### config.mk
export PLATFORM = ihp-sg13g2
export DESIGN_NAME = loom_dpi_sched
export DESIGN_NICKNAME = d
export VERILOG_FILES = /design/src/rtl/loom_dpi_sched.sv
export SDC_FILE = /design/constraint.sdc
export NUM_CORES = 1
export LEC_CHECK = 0
export ABC_CLOCK_PERIOD_IN_PS = 1100
export BUFFER_PORTS_ARGS = -buffer_cell sg13g2_buf_1
export CORE_AREA = 22 22 85 88
export DETAILED_ROUTE_END_ITERATION = 10
export DIE_AREA = 0 0 107 110
export REMOVE_ABC_BUFFERS = 1
export SLEW_MARGIN = 10
export SYNTH_ARGS = -nofsm -noshare
export SYNTH_HDL_FRONTEND = slang
export SYNTH_SLANG_ARGS = --single-unit
### constraint.sdc
create_clock -name clk_i -period 1.1 [get_ports clk_i]
set_input_delay 0.22 -clock clk_i [delete_from_list [all_inputs] [get_ports clk_i]]
set_output_delay 0.22 -clock clk_i [all_outputs]
set_load 0.005 [all_outputs]
### src/rtl/loom_dpi_sched.sv
// loom_dpi_sched: service scheduler for the DPI register file.
// Freezes the DUT clock while any DPI function is stalled, grants stalled
// functions one at a time in round-robin order, raises a host interrupt for
// each grant, and releases the DUT clock only when no function is stalled.
module loom_dpi_sched #(
    parameter int N_DPI_FUNCS    = 4,
    parameter int FREEZE_DELAY   = 2,
    parameter int TIMEOUT_CYCLES = 0,
    parameter int IDX_W          = (N_DPI_FUNCS > 1) ? $clog2(N_DPI_FUNCS) : 1
) (
    input  logic                   clk_i,
    input  logic                   rst_ni,
    input  logic                   en_i,
    input  logic [N_DPI_FUNCS-1:0] stall_i,
    input  logic                   irq_ack_i,
    output logic                   dut_clk_en_o,
    output logic                   irq_o,
    output logic                   cur_valid_o,
    output logic [IDX_W-1:0]       cur_idx_o,
    output logic                   busy_o,
    output logic                   timeout_o
);

    // Counter widths sized to the largest value each counter must hold.
    localparam int FD_W = (FREEZE_DELAY > 1) ? $clog2(FREEZE_DELAY + 1) : 1;
    localparam int WD_W = (TIMEOUT_CYCLES > 2) ? $clog2(TIMEOUT_CYCLES) : 1;

    localparam logic [FD_W-1:0]  FD_INIT  = FD_W'(FREEZE_DELAY);
    localparam logic [WD_W-1:0]  WD_LAST  = (TIMEOUT_CYCLES > 0) ? WD_W'(TIMEOUT_CYCLES - 1) : '0;
    localparam logic [IDX_W-1:0] IDX_LAST = IDX_W'(N_DPI_FUNCS - 1);

    typedef enum logic [1:0] {
        ST_IDLE,
        ST_FREEZE,
        ST_NOTIFY,
        ST_SERVICE
    } state_t;

    state_t           state;
    logic [IDX_W-1:0] rr_ptr;
    logic [FD_W-1:0]  frz_cnt;
    logic [WD_W-1:0]  wd_cnt;

    logic [IDX_W-1:0] grant_idx;
    logic [IDX_W-1:0] grant_rr;
    logic [IDX_W-1:0] upper_idx;
    logic [IDX_W-1:0] lower_idx;
    logic             upper_hit;
    logic             any_stall;
    logic             cur_done;
    logic             grant_point;
    logic             do_grant;

    // Round-robin arbiter: lowest stalled index at or above rr_ptr, otherwise
    // wrap around to the lowest stalled index overall.
    // NOTE: every variable written here gets a default first, so no path can
    // leave one unassigned and infer a latch.
    always_comb begin
        upper_idx = '0;
        lower_idx = '0;
        upper_hit = 1'b0;
        // Scanning downward leaves the lowest matching index in each slot.
        for (int j = N_DPI_FUNCS - 1; j >= 0; j--) begin
            if (stall_i[j]) begin
                lower_idx = IDX_W'(j);
                if (IDX_W'(j) >= rr_ptr) begin
                    upper_idx = IDX_W'(j);
                    upper_hit = 1'b1;
                end
            end
        end
        grant_idx = upper_hit ? upper_idx : lower_idx;
        grant_rr  = (grant_idx == IDX_LAST) ? '0 : grant_idx + IDX_W'(1);
    end

    // Grant decision: end of the freeze window, or the serviced function has
    // finished; a grant only happens if something is still stalled.
    always_comb begin
        any_stall   = |stall_i;
        cur_done    = ~stall_i[cur_idx_o];
        grant_point = ((state == ST_FREEZE) && (frz_cnt == '0)) ||
                      ((state == ST_SERVICE) && cur_done);
        do_grant    = grant_point && any_stall;
    end

    // Scheduler FSM with registered outputs, watchdog and grant bookkeeping.
    // NOTE: sequential state uses non-blocking assignments only, so every
    // register samples pre-edge values and later assignments in this block
    // (e.g. the watchdog clear on grant) cleanly override earlier ones.
    always_ff @(posedge clk_i or negedge rst_ni) begin
        if (!rst_ni) begin
            state        <= ST_IDLE;
            rr_ptr       <= '0;
            frz_cnt      <= '0;
            wd_cnt       <= '0;
            dut_clk_en_o <= 1'b1;
            irq_o        <= 1'b0;
            cur_valid_o  <= 1'b0;
            cur_idx_o    <= '0;
            busy_o       <= 1'b0;
            timeout_o    <= 1'b0;
        end else begin
            timeout_o <= 1'b0;

            // Service-time watchdog: runs while a function is notified or in
            // service; saturates when disabled so it never wraps.
            if ((state == ST_NOTIFY) || (state == ST_SERVICE)) begin
                if (TIMEOUT_CYCLES != 0) begin
                    if (wd_cnt == WD_LAST) begin
                        timeout_o <= 1'b1;
                        wd_cnt    <= '0;
                    end else begin
                        wd_cnt <= wd_cnt + WD_W'(1);
                    end
                end else if (wd_cnt != '1) begin
                    wd_cnt <= wd_cnt + WD_W'(1);
                end
            end

            case (state)
                ST_IDLE: begin
                    if (en_i && any_stall) begin
                        state        <= ST_FREEZE;
                        frz_cnt      <= FD_INIT;
                        dut_clk_en_o <= 1'b0;
                        busy_o       <= 1'b1;
                    end
                end

                ST_FREEZE: begin
                    if (frz_cnt != '0) begin
                        frz_cnt <= frz_cnt - FD_W'(1);
                    end else if (!any_stall) begin
                        // Every call resolved while settling: release quietly.
                        state        <= ST_IDLE;
                        dut_clk_en_o <= 1'b1;
                        busy_o       <= 1'b0;
                    end
                end

                ST_NOTIFY: begin
                    if (irq_ack_i) begin
                        state <= ST_SERVICE;
                        irq_o <= 1'b0;
                    end
                end

                ST_SERVICE: begin
                    if (cur_done && !any_stall) begin
                        state        <= ST_IDLE;
                        cur_valid_o  <= 1'b0;
                        dut_clk_en_o <= 1'b1;
                        busy_o       <= 1'b0;
                    end
                end

                default: begin
                    state <= ST_IDLE;
                end
            endcase

            // Shared grant path for FREEZE and back-to-back SERVICE grants;
            // the DUT clock stays gated across consecutive grants.
            if (do_grant) begin
                state       <= ST_NOTIFY;
                cur_idx_o   <= grant_idx;
                cur_valid_o <= 1'b1;
                rr_ptr      <= grant_rr;
                irq_o       <= 1'b1;
                wd_cnt      <= '0;
            end
        end
    end

endmodule

==> results.md <==
Critical path:
- The setup check on the worst reg-to-reg path leaves a slack of 0.07 ns.
- In this run the worst path has a maximum fanout of 4.
- The worst-case reg-to-reg path depth is 4.
- Walking the worst path, the cells encountered are mux4_1 > mux2_1 > nand2b_2 > o21ai_1.
- The worst setup path is of the flip-flop to flip-flop kind.
- For this run, the slowest stage of the critical path takes 0.26 ns.
- The startpoint of the most critical register-to-register path is cur_idx_o[1]$_DFFE_PN0P_.
- The critical path contains buffers and inverters numbering 0 combined.
- The critical path capture point type is a flip-flop.
- The endpoint identified for the worst register-to-register timing path is cur_idx_o[1]$_DFFE_PN0P_.
- On the critical path, the stage with the largest delay is an instance of sg13g2_mux4_1.
- The worst setup path is launched from a flip-flop.
- For the worst setup path, the data arrival time is 1.07 ns.
- The kind of cell with the highest combined delay on the critical path is multiplexers.
- For the worst setup path, the data required time is 1.14 ns.

Clock tree:
- The register clock-pin slew on the reported worst setup and hold paths is 0.06 ns.
- CTS built an H-tree with a depth of 1.
- TritonCTS built the clock tree.
- TritonCTS created 3 clock buffers.
- CTS placed an instance of sg13g2_buf_2 at the clock tree root.
- The later pin in the worst-skew pair is clocked with a latency of between 0.15 and 0.2 ns.
- The clock passes through at most 2 buffers.
- For this design, the sink count on the clock tree is 12.
- The post-cts hold buffer count is 0.

Finish:
- In the layout the commonest cells are sg13g2_buf_1 (24), sg13g2_o21ai_1 (20), sg13g2_dfrbpq_1 (12).
- The area taken by flip-flops and latches is 588 um2.
- The share of final-layout standard cells stronger than drive strength 1 is 7.21%.
- The filler cell count is 274.
- In the final layout, the multi-input gates occupy about 640 um2.
- The diode insertion count for antenna repair is 0.
- The post-synthesis to final-layout area growth is 15.5%.
- For this run, the post-layout net count is 121.
- The library cell used most frequently in the layout, excluding fill and tap cells, is sg13g2_buf_1.
- The post-route standard cell area excluding fillers is 0.00150 mm2.

Hold path:
- The worst-case hold path end point is busy_o$_DFFE_PN0P_.
- Counting instances, the worst hold path has a depth of 2.
- The worst hold path class is flip-flop to flip-flop.
- The worst hold path begins at busy_o$_DFFE_PN0P_.

STA:
- The final critical-path share of the clock period is 93.7%.
- The number of max-fanout violations in the final report came to 0.
- Counting I/O delays and the setup requirement, the final critical path takes 1.03 ns.
- Setup violations remaining at the end of the flow were counted as 0.
- The slew at the pin closest to its max-slew limit is 0.297 ns.
- For this run, the top clock speed supported by timing is ~0.97 GHz.
- The final max-slew violation count came to 0.
- Setup repair after global routing left no endpoint under its margin.
- The worst slew margin relative to its limit is approximately nine tenths.
- Across the routed clock network, the largest skew measured is about 0.0015 ns.
- The final count of hold timing violations was 0.
- The setup slack of the critical path after layout is between 0.06 and 0.07 ns.

Routing:
- After detailed routing, the number of vias per cell comes to 5.76.
- The routed wire length is 2380 um.
- After detailed routing, the average wire length per cell comes to 21.4 um.
- For this block, the via count after detailed routing is roughly 640.
- The remaining routing DRC violations is 0.
- The first routing iteration left 33 violations.
- The pre-antenna-repair detailed-routing pass consisted of 4 iterations.
- The residual antenna-violating net count after detailed routing is 0.

Placement:
- The count of buffers added on input and output ports is 13.
- Once detailed placement completed, the half-perimeter wirelength came to about 1900 um.
- The setup slack after placement is -0.00362 ns.
- The cell area after placement is 0.00147 mm2.
- Routability-driven placement finished with a final weighted congestion of 0.498.

Yosys:
- Synthesis produced a netlist whose cell count is 85.
- The share of the yosys chip area belonging to registers is 45.3%.
- The post-synthesis instance area is 0.00130 mm2.
- The synthesis-stage register bit count is 12.
- The largest area contributor in the synthesized netlist is sg13g2_dfrbpq_1.
- By area the synthesized netlist is led by sg13g2_dfrbpq_1 (45%), sg13g2_o21ai_1 (14%), sg13g2_mux2_1 (5.6%).
- The netlist uses 23 different library cells.
- The synthesized area divided by synthesized cell count is 15.3 um2.
- For this run, the number of Yosys warnings is 1.
- The fraction of synthesized cell area taken by the top area cell type is 45.3%.

Power:
- The power density of the placed cells is just over 1000 mW/mm2.
- The worst-case vdd ir drop is 2970 uV.
- The leakage power is 0.162 uW.

Global route:
- The pin count of the biggest net entering global routing is 9.
- The total global-route track usage is 2.98%.
- The sum of overflow across all layers after global routing is 0.
- The wire length of the first global-routing pass is around 3800 um.
- The number of antenna violations at the first check in global routing was 0.
- The via count of the first global-routing pass came to 629.

Floorplanning:
- The placeable core region is 0.00404 mm2.
- The die footprint is between 0.01 and 0.015 mm2.
- The floorplan die height is 110 um.
- The initial core utilization is between 30% and 40%.
- The total I/O pin count is 15.
- The die width is 107 um.
- The row count is 17.
- The number of tap instances is 0.

Job:
- The tool flagged a number of max-cap violations equal to 0.

Run status:
- The flow ran to the end, and the final reports show no timing, DRC or antenna violations.
[logic make-up (layout without fill, tap and decap cells)]
family                 count (synthesis)  count (layout)  share of synthesized area [%]
other                                  1               1                          0.559
AND/OR/NAND/NOR                       26              26                           18.2
flip-flops                            12              12                           45.3
multiplexers                           6               6                           10.1
buffers and inverters                 12              38                           5.31
AO/OA/AOI/OAI                         28              28                           20.6
[worst register-to-register path, stage delays in order (launching register included)]
cell	delay, ns
sg13g2_dfrbpq_1	0.23
sg13g2_mux4_1	0.26
sg13g2_mux2_1	0.17
sg13g2_nand2b_2	0.14
sg13g2_o21ai_1	0.10
[worst max-delay path by stage]
stage                                         from                        to  slack (ns)  cells past startpoint
after floorplan           cur_idx_o[1]$_DFFE_PN0P_     rr_ptr[1]$_DFFE_PN0P_        0.11                      4
after global placement                  stall_i[3]     rr_ptr[0]$_DFFE_PN0P_        0.07                      5
after detailed placement                stall_i[3]  cur_idx_o[1]$_DFFE_PN0P_      -0.004                      5
after CTS                 cur_idx_o[1]$_DFFE_PN0P_  cur_idx_o[1]$_DFFE_PN0P_        0.03                      4
after global routing      cur_idx_o[1]$_DFFE_PN0P_  cur_idx_o[1]$_DFFE_PN0P_       0.004                      4
final                     cur_idx_o[1]$_DFFE_PN0P_  cur_idx_o[1]$_DFFE_PN0P_        0.07                      4
[metrics by stage]
stage | TNS (ns) | cells | utilization (%) | power (uW) | hold slack [ns]
CTS | 0 | 111 | 37.0 | 1520 | 0.307
detailed placement | -0.00362 | 108 | 36.3 | 1390 | 0.293
global route | 0 | 111 | 37.1 | 1610 | 0.325
global placement | 0 | 108 | 36.3 | 1370 | 0.291
finish | 0 | 111 | 37.1 | 1520 | 0.308
floorplan | 0 | 83 | - | 1210 | 0.277
[cell usage after synthesis]
| master | n |
|---|---|
| sg13g2_and3_1 | 1 |
| sg13g2_nor2_2 | 1 |
| sg13g2_nand2_1 | 8 |
| sg13g2_nor3_1 | 1 |
| sg13g2_nor4_2 | 1 |
| sg13g2_or3_1 | 1 |
| sg13g2_a21o_1 | 1 |
| sg13g2_a221oi_1 | 1 |
| sg13g2_mux2_2 | 1 |
| sg13g2_mux2_1 | 4 |
| sg13g2_nor2_1 | 4 |
| sg13g2_a21oi_1 | 4 |
| sg13g2_inv_1 | 10 |
| sg13g2_o21ai_1 | 20 |
| sg13g2_nor2b_1 | 3 |
| sg13g2_buf_1 | 2 |
| sg13g2_or2_1 | 1 |
| sg13g2_a22oi_1 | 2 |
| sg13g2_dfrbpq_1 | 12 |
| sg13g2_nand2b_1 | 4 |
| sg13g2_nand3_1 | 1 |
| sg13g2_mux4_1 | 1 |
| sg13g2_tielo | 1 |
[timing repair]
action                     in CTS  in global routing
resized for setup               0                  1
setup endpoints to repair       0                  1
setup buffers                   0                  0
[per-layer routing]
layer / global-route usage, % / wire (um) / up-vias
Metal3: 4.75 / 1070 / 6
Metal4: 0 / 25 / 0
Metal5: 0 / 0 / -
Metal2: 7.48 / 1280 / 279
Metal1: - / - / 354
[report_power, final]
part / internal (uW) / switching, uW / total (uW)
clock network: 54.5 / 81.9 / 137
logic: 256 / 231 / 487
registers: 785 / 107 / 892
total: 1090 / 420 / 1520
[sequential cells by signal, summed over array words and instances, names as in the netlist]
register      count
busy_o            1
irq_o             1
cur_valid_o       1
rr_ptr            2
frz_cnt           2
cur_idx_o         2
dut_clk_en_o      1
state             2
[area by class of cell]
class                      count  share of cell area [%]
timing repair buffer          25                    12.2
tie                            1                   0.484
clock buffer                   3                    1.82
multi-input combinational     60                    42.6
inverter                      10                    3.63
sequential                    12                    39.2
Power figures use the tool's default switching activity.
